<file path="config.mk">
export PLATFORM = ihp-sg13g2
export DESIGN_NAME = uart_rx_fifo_param
export DESIGN_NICKNAME = d
export VERILOG_FILES = /design/src/rtl/uart_rx_fifo_param.sv
export SDC_FILE = /design/constraint.sdc
export NUM_CORES = 1
export LEC_CHECK = 0
export CAP_MARGIN = 5
export CORE_MARGIN = 18
export CORE_UTILIZATION = 60
export CTS_BUF_LIST = sg13g2_buf_2 sg13g2_buf_4 sg13g2_buf_8
export CTS_CLUSTER_DIAMETER = 80
export DETAILED_ROUTE_END_ITERATION = 16
export DONT_BUFFER_PORTS = 1
export PLACE_DENSITY = 0.84
export SLEW_MARGIN = 20
export SYNTH_ARGS = -nofsm -noshare
export SYNTH_HDL_FRONTEND = slang
export SYNTH_SLANG_ARGS = --single-unit
</file>
<file path="constraint.sdc">
create_clock -name clk -period 1.5 [get_ports clk]
set_input_delay 0.225 -clock clk [delete_from_list [all_inputs] [get_ports clk]]
set_output_delay 0.225 -clock clk [all_outputs]
set_load 0.01 [all_outputs]
</file>
<file path="src/rtl/uart_rx_fifo_param.sv">
`default_nettype none
// ============================================================================
//  Module   : uart_rx_fifo_param
//  Purpose  : Parametrised start/data/[parity]/stop serial receiver with
//             majority-vote bit sampling, error pulses and a show-ahead
//             receive FIFO drained through a valid/ready handshake.
//  Options  : define UART_RX_PARITY_EN to add one parity bit per frame and
//             enable parity_error (sense chosen by PARITY_ODD).
//  Revision : 1.0  initial release
// ============================================================================
module uart_rx_fifo_param #(
    parameter int DATA_BITS  = 8,
    parameter int OVERSAMPLE = 4,
    parameter int FIFO_DEPTH = 16,
    parameter int PARITY_ODD = 0
) (
    input  logic                        clk,
    input  logic                        reset,
    input  logic                        baud_tick,
    input  logic                        serial,
    output logic [DATA_BITS-1:0]        data,
    output logic                        data_valid,
    input  logic                        data_ready,
    output logic                        frame_error,
    output logic                        parity_error,
    output logic                        overflow,
    output logic [$clog2(FIFO_DEPTH):0] fill
);

    localparam int PW = $clog2(OVERSAMPLE);
    localparam int BW = $clog2(DATA_BITS);
    localparam int AW = $clog2(FIFO_DEPTH);

    localparam logic [PW-1:0] c_mid_m1 = PW'(OVERSAMPLE / 2 - 1);
    localparam logic [PW-1:0] c_mid    = PW'(OVERSAMPLE / 2);
    localparam logic [PW-1:0] c_mid_p1 = PW'(OVERSAMPLE / 2 + 1);
    localparam logic [PW-1:0] c_ph_max = PW'(OVERSAMPLE - 1);
    localparam logic [BW-1:0] c_last   = BW'(DATA_BITS - 1);

    // Elaboration-time sanity checks on the parameter set.
    if (DATA_BITS < 5 || DATA_BITS > 9) begin : g_chk_data_bits
        $error("uart_rx_fifo_param: DATA_BITS must be 5..9");
    end
    if ((OVERSAMPLE % 2) != 0 || OVERSAMPLE < 4) begin : g_chk_oversample
        $error("uart_rx_fifo_param: OVERSAMPLE must be even and >= 4");
    end
    if (FIFO_DEPTH < 2 || (FIFO_DEPTH & (FIFO_DEPTH - 1)) != 0) begin : g_chk_depth
        $error("uart_rx_fifo_param: FIFO_DEPTH must be a power of two >= 2");
    end
    if (PARITY_ODD != 0 && PARITY_ODD != 1) begin : g_chk_parity_odd
        $error("uart_rx_fifo_param: PARITY_ODD must be 0 or 1");
    end

    typedef enum logic [2:0] {
        ST_IDLE   = 3'd0,
        ST_START  = 3'd1,
        ST_DATA   = 3'd2,
`ifdef UART_RX_PARITY_EN
        ST_PARITY = 3'd3,
`endif
        ST_STOP   = 3'd4
    } state_t;

    // ------------------------------------------------------------------
    // Receiver state
    // ------------------------------------------------------------------
    logic                 sync1_q, sync2_q;
    state_t               state_q, state_d;
    logic [PW-1:0]        phase_q, phase_d;
    logic [BW-1:0]        bit_q, bit_d;
    logic [DATA_BITS-1:0] shreg_q, shreg_d;
    logic                 s0_q, s0_d;       // sample at MID-1
    logic                 s1_q, s1_d;       // sample at MID
    logic                 push_q, push_d;
    logic                 ferr_q, ferr_d;
`ifdef UART_RX_PARITY_EN
    localparam logic c_par_odd = (PARITY_ODD != 0);
    logic                 perr_q, perr_d;   // mismatch recorded for this frame
    logic                 pe_q, pe_d;
`endif

    logic w_vote;

    // Two-flop synchroniser; idles high so reset never looks like a start bit.
    always_ff @(posedge clk) begin
        if (reset) begin
            sync1_q <= 1'b1;
            sync2_q <= 1'b1;
        end else begin
            sync1_q <= serial;
            sync2_q <= sync1_q;
        end
    end

    // Majority of the two stored samples and the current one (used at MID+1).
    assign w_vote = (s0_q & s1_q) | (s0_q & sync2_q) | (s1_q & sync2_q);

    // FSM and datapath registers.
    always_ff @(posedge clk) begin
        if (reset) begin
            state_q <= ST_IDLE;
            phase_q <= '0;
            bit_q   <= '0;
            shreg_q <= '0;
            s0_q    <= 1'b1;
            s1_q    <= 1'b1;
            push_q  <= 1'b0;
            ferr_q  <= 1'b0;
`ifdef UART_RX_PARITY_EN
            perr_q  <= 1'b0;
            pe_q    <= 1'b0;
`endif
        end else begin
            state_q <= state_d;
            phase_q <= phase_d;
            bit_q   <= bit_d;
            shreg_q <= shreg_d;
            s0_q    <= s0_d;
            s1_q    <= s1_d;
            push_q  <= push_d;
            ferr_q  <= ferr_d;
`ifdef UART_RX_PARITY_EN
            perr_q  <= perr_d;
            pe_q    <= pe_d;
`endif
        end
    end

    // Next-state logic; everything advances only on baud_tick.
    always_comb begin
        state_d = state_q;
        phase_d = phase_q;
        bit_d   = bit_q;
        shreg_d = shreg_q;
        s0_d    = s0_q;
        s1_d    = s1_q;
        push_d  = 1'b0;
        ferr_d  = 1'b0;
`ifdef UART_RX_PARITY_EN
        perr_d  = perr_q;
        pe_d    = 1'b0;
`endif
        if (baud_tick) begin
            if (state_q == ST_IDLE) begin
                // The detecting tick is phase 0, so the next tick is phase 1.
                if (!sync2_q) begin
                    state_d = ST_START;
                    phase_d = PW'(1);
`ifdef UART_RX_PARITY_EN
                    perr_d  = 1'b0;
`endif
                end
            end else begin
                phase_d = (phase_q == c_ph_max) ? '0 : phase_q + PW'(1);
                if (phase_q == c_mid_m1) begin
                    s0_d = sync2_q;
                end
                if (phase_q == c_mid) begin
                    s1_d = sync2_q;
                end
                if (phase_q == c_mid_p1) begin
                    case (state_q)
                        ST_START: begin
                            if (w_vote) begin
                                state_d = ST_IDLE;
                            end else begin
                                state_d = ST_DATA;
                                bit_d   = '0;
                            end
                        end
                        ST_DATA: begin
                            shreg_d = {w_vote, shreg_q[DATA_BITS-1:1]};
                            if (bit_q == c_last) begin
`ifdef UART_RX_PARITY_EN
                                state_d = ST_PARITY;
`else
                                state_d = ST_STOP;
`endif
                            end else begin
                                bit_d = bit_q + BW'(1);
                            end
                        end
`ifdef UART_RX_PARITY_EN
                        ST_PARITY: begin
                            perr_d  = w_vote ^ (^shreg_q) ^ c_par_odd;
                            state_d = ST_STOP;
                        end
`endif
                        ST_STOP: begin
                            // Back to IDLE now so a start edge in the second
                            // half of the stop bit is caught.
                            state_d = ST_IDLE;
                            if (!w_vote) begin
                                ferr_d = 1'b1;
                            end
`ifdef UART_RX_PARITY_EN
                            else if (perr_q) begin
                                pe_d = 1'b1;
                            end
`endif
                            else begin
                                push_d = 1'b1;
                            end
                        end
                        default: state_d = ST_IDLE;
                    endcase
                end
            end
        end
    end

    assign frame_error = ferr_q;
`ifdef UART_RX_PARITY_EN
    assign parity_error = pe_q;
`else
    assign parity_error = 1'b0;
`endif

    // ------------------------------------------------------------------
    // Receive FIFO (show-ahead, pointers carry one wrap bit)
    // ------------------------------------------------------------------
    logic [DATA_BITS-1:0] mem_q [FIFO_DEPTH];
    logic [AW:0]          wptr_q, rptr_q;
    logic                 w_empty, w_full, w_pop, w_push;

    assign w_empty = (wptr_q == rptr_q);
    assign w_full  = (wptr_q[AW-1:0] == rptr_q[AW-1:0]) && (wptr_q[AW] != rptr_q[AW]);
    assign w_pop   = !w_empty && data_ready;
    // A full FIFO still accepts the byte when a pop frees a slot this cycle.
    assign w_push  = push_q && (!w_full || w_pop);

    // Storage array; contents are don't-care until written.
    always_ff @(posedge clk) begin
        if (w_push) begin
            mem_q[wptr_q[AW-1:0]] <= shreg_q;
        end
    end

    // Read/write pointers.
    always_ff @(posedge clk) begin
        if (reset) begin
            wptr_q <= '0;
            rptr_q <= '0;
        end else begin
            if (w_push) begin
                wptr_q <= wptr_q + (AW+1)'(1);
            end
            if (w_pop) begin
                rptr_q <= rptr_q + (AW+1)'(1);
            end
        end
    end

    assign data       = w_empty ? '0 : mem_q[rptr_q[AW-1:0]];
    assign data_valid = !w_empty;
    assign fill       = wptr_q - rptr_q;
    assign overflow   = push_q && w_full && !w_pop;

endmodule
`default_nettype wire

</file>
* Yosys cells after proc, flatten, opt, wreduce, memory -nomap -nowiden
Memory sizes are Yosys's and may differ from the RTL's. A register that Yosys moved wholly into a read port is not among the register bits. Index checks and enable logic that the tools add are counted.
Storage, ports and cells: output and inout bits 17, register bits after elaboration 32, logic and storage cells 79, bits in writable memories 128, input port bits 5, memories 1
Operators by class: bitwise logic cells 9, reductions and logical operators 19, eq/ne operators 14, multiplexer cells 19, add/sub/neg operators 5
Memories:
- mem_q | depth 16, bits a word 8, read ports 1, clocked after Yosys merged registers in 1, write ports 1, line 222 | logic [DATA_BITS-1:0] mem_q [FIFO_DEPTH];
Operators with widths (count):
- 2-to-1 mux 3 bit | 6
- one-hot mux 3 bit (2 select lines) | 2
- adder 5 x 1 -> 5 bit, second input constant | 2
- 2-to-1 mux 2 bit | 4
- 2-to-1 mux 4 bit | 2
- 2-to-1 mux 8 bit | 1
- AND reduction 4 bit | 2
- == test 3 bit, second input constant | 2
- != test 2 bit, second input constant | 3
- AND reduction 3 bit | 2
- AND reduction 6 bit | 1
- == test 5 bit | 1
- logical AND 1 bit | 5
- OR reduction 5 bit | 1
- subtractor 5 bit | 1
- == test 2 bit, second input constant | 2
- == test 4 bit | 1
- 2-to-1 mux 1 bit | 4
- NOT 1 bit | 4
- nonzero test 2 bit | 2
- adder 3 x 1 -> 3 bit, second input constant | 1
- bitwise AND 1 bit | 3
- == test 3 x 1 -> 1 bit, second input constant | 1
- == test 3 x 2 -> 1 bit, second input constant | 1
- 9 further kinds | 12

* Logic depth before layout (Yosys ltp)
Gate-level depths: netlist of run 1.
depth in word-level cells 7, mapped depth 8

* Worst setup path before layout of run 1
No wires, ideal clock.
path kind reg-to-reg, start point register wptr_q[2], end point memory mem_q[7][1], slack 214 ps, stages on the path, launching flop included 8, data arrival time 1164 ps, buffers on the path 2, cells stage by stage dfrbpq_1 buf_8 xnor2_1 nand4_1 o21ai_1 or2_1 buf_8 mux2_1
On the way: cells in the longest elaborated chain, start to end 7
RTL lines:
- from (decl) | line 223 | logic [AW:0] wptr_q, rptr_q;
- from (signal assigned) | line 246 | wptr_q <= wptr_q + (AW+1)'(1);
- == test 5 bit / == test 4 bit (equally long branches) | line 226, 227
- logical NOT 1 bit / logical AND 1 bit (equally long branches) | line 228, 227
- logical AND 1 bit / logical NOT 1 bit (equally long branches) | line 228, 230
- logical OR 1 bit | line 230 | assign w_push = push_q && (!w_full || w_pop);
- logical AND 1 bit | line 230
- 2-to-1 mux 1 bit | line 234 | if (w_push) begin
- 2-to-1 mux 1 bit (not written as such) | line 235 | mem_q[wptr_q[AW-1:0]] <= shreg_q;
- to (decl) | line 222
Parallel ways exist; a longest one is shown, timed or not.

* Final worst setup path of run 1
start point register rptr_q[1], end point output port data[6]
On the way: cells in the longest elaborated chain, start to end 2
RTL lines:
- from (decl) | line 223
- from (signal assigned) | line 249 | rptr_q <= rptr_q + (AW+1)'(1);
- == test 5 bit | line 226 | assign w_empty = (wptr_q == rptr_q);
- 2-to-1 mux 8 bit | line 254 | assign data = w_empty ? '0 : mem_q[rptr_q[AW-1:0]];
- to (decl) | line 21 | output logic [DATA_BITS-1:0] data,
No other way between the ends.

==> impl_metrics.toml, run 1 <==
[run_status]
outcome = "finished, violations left"
violations = "fanout limit, setup timing"

[pwr]
powerDensity_nw_per_um2 = 552
p_leak_uw = 0.499
total_power_uw = 9700
vdd_drop_max_v = 0.00659

[final_layout]
n_antenna_cell = 0
fillers = 875
syn_to_final_growth_pct = 20.9
drive_gt1_share_pct = 15.1
finalNetCount = 919
postLayoutCoreUtil_pct = 75.0
stdcell_count = 916

[floorplan]
taps = 0
core-area_um2 = 23400
die_y_um = 192
io-pin-count = 22
chipWidth_um = 192
core.rowCount = 40
dieArea_um2 = 36700
initial_core_util_pct = 62.0

[yosys]
ys_seq_area_share_pct = 55.3
synth_cell_types = 31
yosys.area.top_type = "dfrbpq_1"
ys_ff_latch = 164
synth_area_leaders = "dfrbpq_1, mux2_1, mux4_1"
synth.avg_cell_area_um2 = 22.4
netlist_instances = 650
yosysTopAreaCellShare_pct = 55.3
synthFlopType = "dfrbpq_1"
synthesis.area_um2 = 14500
ys_warn_count = 1

[worst_hold_path]
hold_start = "reset"
min_to = "s1_q$_SDFFE_PP1P_"
min_path_type = "primary input to register"
whs_path_depth = 1

[run]
max_cap_viol_count = 0

[routing]
drt-total-wl_mm = 26.9
postRouteAntennaNets = 0
firstDrtPassIters = 5
wire_per_inst_um = 29.4
drc = 0
viasPerCell = 6.17
drt_iter0_markers = 421
via_count = 5650

[timing]
holdWs_ns = 0.0281
fin_ws_ns = -0.0800
drv_fanout = 1
fmax_ghz = 0.633
fin_crit_sh_pct = 105
finalSetupViolCount = 24
fin_worst_skew_ns = 0.00603
relSlewSlack_pct = 88.7
tightestPinTransition_ns = 0.284
period_minus_slack_ns = 1.58
final_hold_viol_count = 0
rsz0062_at_grt = "yes"
slew_violations = 0

[critical_path]
cp-startpoint = "rptr_q[1]$_SDFFE_PP0P_"
ff2ff_setup_slack_ns = -0.02
startpoint_type = "register"
rr_startpoint = "rptr_q[1]$_SDFFE_PP0P_"
arrival_ns = 1.35
critical-path-top-delay-family = "simple AND/OR/NAND/NOR gates"
r2r-end = "mem_q[7][6]$_DFFE_PP_"
r2r_cells = 9
critical_path_class = "register to primary output"
critical_path.slowest_cell = "and2_2"
required_ns = 1.27
crit_buf_inv = 1
crit_fanout = 5
critPathCaptureType = "primary output"
cpPeakStageDelay_ns = 0.23
path_cells = "xnor2_1, buf_2, and4_1, and2_2, a21o_1, a21oi_2"
cp_num_cells = 6

[placed_design]
hpwlAfterDp_mm = 18.3
dp.cells = 824
place.port_buffers = 0
pre_cts_ws_ns = 0.0658
place.gp.congestion = 0.478

[cts]
clockRootBuffer = "buf_8"
clkTransAtPathRegs_ns = 0.03
insertion_delay_ns = 0.31
cts.sinks = 164
cts.path.max_buffers = 3
numCtsBuffers = 49
htree_levels = 5
cts_tree = "done"

[grt]
grt_pass1_vias = 5720
grtUsageTotal_pct = 9.99
grt_pass1_wl_mm = 41.1
grt-ovfl-total = 0
grt_max_degree = 22
antenna_found_initial = 0
==> where the power goes <==
part	total (uW)	switching [uW]	internal [uW]
Clock	3700	1310	2400
Sequential	5920	3.19	5920
Combinational	76.8	65.9	10.8
Total	9700	1380	8320
==> cell type report <==
cell class	count	area, um^2	area share (%)
multi-input combinational	408	5900	33.6
clock buffer	49	1160	6.58
tie	165	1200	6.82
sequential	164	8060	45.8
clock inverter	4	21.8	0.124
inverter	10	63.5	0.361
timing repair buffer	116	1180	6.69
==> cells by family after synthesis <==
| family | count (synthesis) | share of synthesized area, % |
|---|---|---|
| other | 2 | 0.0999 |
| flip-flops | 164 | 55.3 |
| buffers and inverters | 76 | 4.73 |
| AO/OA/AOI/OAI | 77 | 5.11 |
| XOR/XNOR | 13 | 1.30 |
| multiplexers | 168 | 24.4 |
| AND/OR/NAND/NOR | 150 | 9.05 |
==> through the flow <==
stage | area (um^2) | TNS, ns
detailed placement | 15700 | 0
global route | 17600 | -5.76
CTS | 17400 | -0.214
floorplan | 15700 | 0
global placement | 15700 | 0
finish | 17600 | -0.775
==> how the worst max path moves through the flow <==
stage	endpoint	slack (ns)
2_1_floorplan	mem_q[7][1]$_DFFE_PP_	0.21
3_3_place_gp	mem_q[5][4]$_DFFE_PP_	0.11
4_1_cts	data[5]	-0.04
6_report	data[6]	-0.08
3_5_place_dp	register	0.07
5_1_grt	data[4]	-0.16
==> worst register-to-register path, stage by stage, from the launching register on <==
cell and delay [ns]:
dfrbpq_2 0.20, xnor2_1 0.14, buf_1 0.11, nand4_1 0.20
buf_1 0.12, o21ai_1 0.09, buf_2 0.11, or2_1 0.10
buf_4 0.15, mux2_1 0.18
==> metal layers <==
metal | part of all wire, % | GRT usage, % | routed length (um) | vias to the layer above
Metal1 | - | - | - | 2807
Metal2 | 55 | 27.0 | 14800 | 2633
Metal3 | 40 | 14.2 | 10800 | 208
Metal4 | 4.9 | 0.256 | 1330 | 2
Metal5 | 0.033 | 0 | 9 | -
==> state kept, by name (all words and copies together), names as in the netlist, named ones only <==
| name | cells |
|---|---|
| frame_error | 1 |
| s0_q | 1 |
| push_q | 1 |
| s1_q | 1 |
| phase_q | 2 |
| rptr_q | 5 |
| state_q | 3 |
| shreg_q | 8 |
| bit_q | 3 |
| sync1_q | 1 |
| sync2_q | 1 |
| wptr_q | 5 |
| mem_q | 128 |
==> synth_stat cells, drive strengths merged, types with 2 or more instances <==
cell type    n
inv         10
mux2       143
o21ai       29
a21oi       33
and3         2
nand2       27
or2         11
nor2b        5
xnor2       11
or3          4
a221oi       2
buf         66
nand2b      31
dfrbpq     164
mux4        25
a22oi        8
a21o         5
xor2         2
and2         5
nor4         6
nand3       12
nor3        11
nand3b       2
nand4        5
nor2        28
==> what timing repair did <==
item	CTS	global route
setup endpoints to repair	13	99
gates cloned	0	0
hold buffers	2	0
endpoints found under the hold margin	23	0
setup buffers	24	12
pin swaps	17	16
gates resized for setup	52	33
==> placed cells by master, fill, tap and decap left out, types with 18 or more instances in the layout <==
cell type and instances:
nor2_1 18, a21oi_1 26, dfrbpq_1 152, buf_2 27, buf_8 60, mux2_1 143
nand2_1 27, tiehi 164, o21ai_1 29, nand2b_1 30, mux4_1 25, buf_1 64
No activity file was read; power rests on OpenSTA's default activity.
==> run 2, diff against run 1 <==
HOLD_SLACK_MARGIN = 0.12   (was not set)
==> impl_metrics.toml, run 2 (same netlist as run 1, synthesis figures left out) <==
[timing]
holdWs_ns = 0.155
fmax_ghz = 0.631
finalSetupViolCount = 20
period_minus_slack_ns = 1.58
setup_tns_ns = -0.856
slew_violations = 0
final_hold_viol_count = 0
fin_ws_ns = -0.0840
rsz0062_at_grt = "yes"
fin_crit_sh_pct = 106
fin_worst_skew_ns = 0.00512
tightestPinTransition_ns = 0.287
drv_fanout = 1
relSlewSlack_pct = 88.6

[cts]
cts.sinks = 164
numCtsBuffers = 49
cts.path.max_buffers = 3
cts_tree = "done"
insertion_delay_ns = 0.31
clockRootBuffer = "buf_8"
clkTransAtPathRegs_ns = 0.03
htree_levels = 5

[final_layout]
fillers = 873
drive_gt1_share_pct = 15.0
layout_commonest_cell = "tiehi"
largest_reg_flops = 128
finalNetCount = 921
syn_to_final_growth_pct = 21.0
n_antenna_cell = 0
final_cell_mix = "tiehi, dfrbpq_1, mux2_1"

[grt]
grt_pass1_vias = 5714
grt_max_degree = 28
grtUsageTotal_pct = 9.98
grt_pass1_wl_mm = 41.1
grt-ovfl-total = 0
antenna_found_initial = 0

[critical_path]
critPathCaptureType = "primary output"
arrival_ns = 1.36
startpoint_type = "register"
crit_fanout = 5
critical_path_class = "register to primary output"
required_ns = 1.27

[floorplan]
initial_core_util_pct = 62.0
chipWidth_um = 192
core-area_um2 = 23400
die_y_um = 192
taps = 0
io-pin-count = 22
core.rowCount = 40
dieArea_um2 = 36700

[placed_design]
place.port_buffers = 0
hpwlAfterDp_mm = 18.3
place.gp.congestion = 0.478

[routing]
postRouteAntennaNets = 0
drt_iter0_markers = 480
wire_per_inst_um = 29.3
drt-total-wl_mm = 26.9
firstDrtPassIters = 5
via_count = 5646
drc = 0
viasPerCell = 6.15

[pwr]
vdd_drop_max_v = 0.00659
p_leak_uw = 0.498
powerDensity_nw_per_um2 = 552

[worst_hold_path]
min_path_type = "primary input to register"

[run_status]
violations = "fanout limit, setup timing"
outcome = "finished, violations left"

[run]
max_cap_viol_count = 0
==> run 2: changes by cell type in the layout (fill, tap and decap cells not counted) <==
cell   before  now
buf_1      64   66
==> run 2: worst paths after layout <==
check	startpoint	end	slack, ns	cells after the start
min reg2reg	sync1_q$_SDFF_PP1_	sync2_q$_SDFF_PP1_	0.28	1
max reg2reg	rptr_q[1]$_SDFFE_PP0P_	mem_q[7][6]$_DFFE_PP_	-0.04	9
min	baud_tick	phase_q[1]$_SDFFE_PP0P_	0.15	3
max	rptr_q[1]$_SDFFE_PP0P_	data[6]	-0.08	6
==> run 2: metal layers <==
| layer | part of all wire [%] | wire, um | global-route usage (%) | vias to the layer above |
|---|---|---|---|---|
| Metal4 | 5.5 | 1470 | 0.232 | 0 |
| Metal3 | 41 | 10900 | 14.2 | 222 |
| Metal2 | 54 | 14500 | 27.0 | 2612 |
| Metal5 | 0 | 0 | 0 | - |
| Metal1 | - | - | - | 2812 |
==> run 2: stage by stage <==
| stage | power, uW | instance area, um^2 | std cells | worst slack (ns) | utilization, % |
|---|---|---|---|---|---|
| final | 9700 | 17600 | 918 | -0.0840 | 75.0 |
| after global routing | 9930 | 17600 | 918 | -0.155 | 75.0 |
| after CTS | 9690 | 17400 | 903 | -0.0355 | 74.1 |
| after detailed placement | 6020 | 15700 | 824 | 0.0658 | 67.1 |
| after global placement | 6020 | 15700 | 824 | 0.113 | 67.1 |
| after floorplan | 6030 | 15700 | 813 | 0.214 | - |
==> run 2: layout make-up <==
class / instances / area (um^2) / share of cell area, %
clock buffer: 49 / 1160 / 6.57
clock inverter: 4 / 21.8 / 0.124
inverter: 10 / 63.5 / 0.361
multi-input combinational: 408 / 5900 / 33.6
sequential: 164 / 8060 / 45.8
tie: 165 / 1200 / 6.81
timing repair buffer: 118 / 1190 / 6.77
==> run 2: report_power, final <==
part           internal, uW  switching, uW
logic                  11.5           67.2
registers              5920           3.15
clock network          2400           1300
total                  8330           1370
==> run 2: critical path, cell delays in order, from the launching register on <==
cell and delay (ns):
dfrbpq_2 0.20, xnor2_1 0.14, buf_2 0.13, and4_1 0.17
and2_2 0.23, a21o_1 0.13, a21oi_2 0.06
==> run 2: repair_timing <==
item / 4_1_cts / 5_1_grt
pin swaps: 17 / 16
hold endpoints to repair: 31 / 0
hold buffers: 2 / 0
setup endpoints to repair: 13 / 99
gates resized for setup: 52 / 33
setup buffers: 24 / 12
==> run 3, diff against run 2 <==
SKIP_CTS_REPAIR_TIMING = 1   (was not set)
==> impl_metrics.toml, run 3 (same netlist as run 1, synthesis figures left out) <==
[run_status]
outcome = "finished, violations left"
violations = "fanout limit, setup timing"

[worst_hold_path]
min_path_type = "primary input to register"
whs_path_depth = 2
hold_start = "reset"
min_to = "state_q[0]$_SDFFE_PP0P_"

[run]
max_cap_viol_count = 0

[routing]
postRouteAntennaNets = 0
top_layer_used = "Metal5"
firstDrtPassIters = 4
dr_wl_metal3_mm = 10.8
drc = 0
wl_metal2_mm = 14.5
routed-wl-metal4_mm = 1.21
wire_per_inst_um = 29.2
drt_iter0_markers = 443
via_count = 5526
viasPerCell = 6.09
drt-total-wl_mm = 26.5

[cts]
cts.path.max_buffers = 3
clockRootBuffer = "buf_8"
numCtsBuffers = 49
clkTransAtPathRegs_ns = 0.03
cts.sinks = 164
insertion_delay_ns = 0.32
htree_levels = 5
cts_tree = "done"

[floorplan]
core-area_um2 = 23400
dieArea_um2 = 36700
taps = 0
initial_core_util_pct = 62.0
core.rowCount = 40
io-pin-count = 22
chipWidth_um = 192
die_y_um = 192

[grt]
grt_max_degree = 28
grt_pass1_vias = 5546
antenna_found_initial = 0
grtUsageTotal_pct = 9.58
grt_pass1_wl_mm = 39.5
grt-ovfl-total = 0

[pwr]
vdd_drop_max_v = 0.0189
p_leak_uw = 0.500
powerDensity_nw_per_um2 = 550

[final_layout]
stdcell_count = 908
syn_to_final_growth_pct = 21.3
final_cell_mix = "tiehi, dfrbpq_1, mux2_1"
largest_reg_flops = 128
fillers = 861
n_antenna_cell = 0
layout_commonest_cell = "tiehi"
drive_gt1_share_pct = 14.6
fin_area_um2 = 17600
finalNetCount = 911
postLayoutCoreUtil_pct = 75.2

[critical_path]
critical_path_class = "register to register"
startpoint_type = "register"
critPathCaptureType = "register"
cpPeakStageDelay_ns = 0.37
ff2ff_setup_slack_ns = -0.04
r2r-end = "mem_q[4][1]$_DFFE_PP_"
r2r_cells = 8
arrival_ns = 1.73
crit_fanout = 6
path_cells = "xnor2_1, buf_1, nand4_1, buf_2, o21ai_1, nor4_1, buf_4, mux2_1"
critical_path.slowest_cell = "nor4_1"
rr_startpoint = "wptr_q[1]$_SDFFE_PP0P_"
required_ns = 1.69

[timing]
final_hold_viol_count = 0
relSlewSlack_pct = 79.9
slew_violations = 0
rsz0062_at_grt = "yes"
fmax_ghz = 0.650
drv_fanout = 2
fin_crit_sh_pct = 103
finalSetupViolCount = 14
fin_ws_ns = -0.0376
fin_worst_skew_ns = 0.0203
period_minus_slack_ns = 1.54
tightestPinTransition_ns = 0.504

[placed_design]
hpwlAfterDp_mm = 18.3
place.port_buffers = 0
pre_cts_ws_ns = 0.0658
dp.cells = 824
place.gp.congestion = 0.478
placed_area_um2 = 15700
==> run 3: changes by cell type in the layout (fill, tap and decap cells not counted), moves of 3 or more <==
cell      before  now
buf_2         27   23
dfrbpq_1     152  155
buf_1         66   57
buf_16         0    3
dfrbpq_2      12    9
==> run 3: worst max path at each step <==
stage,start,end,slack [ns]
floorplan,wptr_q[2]$_SDFFE_PP0P_,mem_q[7][1]$_DFFE_PP_,0.21
global placement,wptr_q[3]$_SDFFE_PP0P_,mem_q[5][4]$_DFFE_PP_,0.11
detailed placement,wptr_q[3]$_SDFFE_PP0P_,register,0.07
CTS,register,data[5],-0.26
global route,wptr_q[1]$_SDFFE_PP0P_,mem_q[4][1]$_DFFE_PP_,-0.18
finish,wptr_q[1]$_SDFFE_PP0P_,mem_q[4][1]$_DFFE_PP_,-0.04
==> run 3: critical path: cells and delay by family, from the launching register on <==
family | cells | cell delay, ns
buffers and inverters | 3 | 0.44
and+or+nand+nor | 2 | 0.42
DFF | 1 | 0.19
muxes | 1 | 0.17
xor gates and xnor gates | 1 | 0.12
AOI/OAI and AO/OA | 1 | 0.08
==> run 3: power breakdown <==
group	internal, uW	switching (uW)	total, uW
Clock	2400	1300	3690
Combinational	9.65	66.1	75.8
Sequential	5920	3.20	5920
Total	8320	1360	9690
==> run 3: per-layer routing <==
metal,vias up,global-route usage [%]
Metal1,2795,-
Metal2,2536,25.6
Metal3,192,14.0
Metal4,3,0
Metal5,-,0
==> run 3: area by class of cell <==
class                   instances  area [um^2]  share of cell area, %
repair buffers                108         1220                   6.95
multi-input cells             408         5910                   33.5
clock buffers                  49         1160                   6.56
inverters                      10         68.9                  0.391
flip-flops and latches        164         8050                   45.7
clock inverters                 4         21.8                  0.124
tie cells                     165         1200                   6.79
==> run 3: metrics by stage <==
stage | hold WS, ns | total power [uW] | TNS, ns
finish | 0.121 | 9690 | -0.353
global placement | 0.274 | 6020 | 0
detailed placement | 0.274 | 6020 | 0
global route | 0.0696 | 9920 | -8.89
CTS | -0.0434 | 9680 | -2.38
floorplan | 0.266 | 6030 | 0
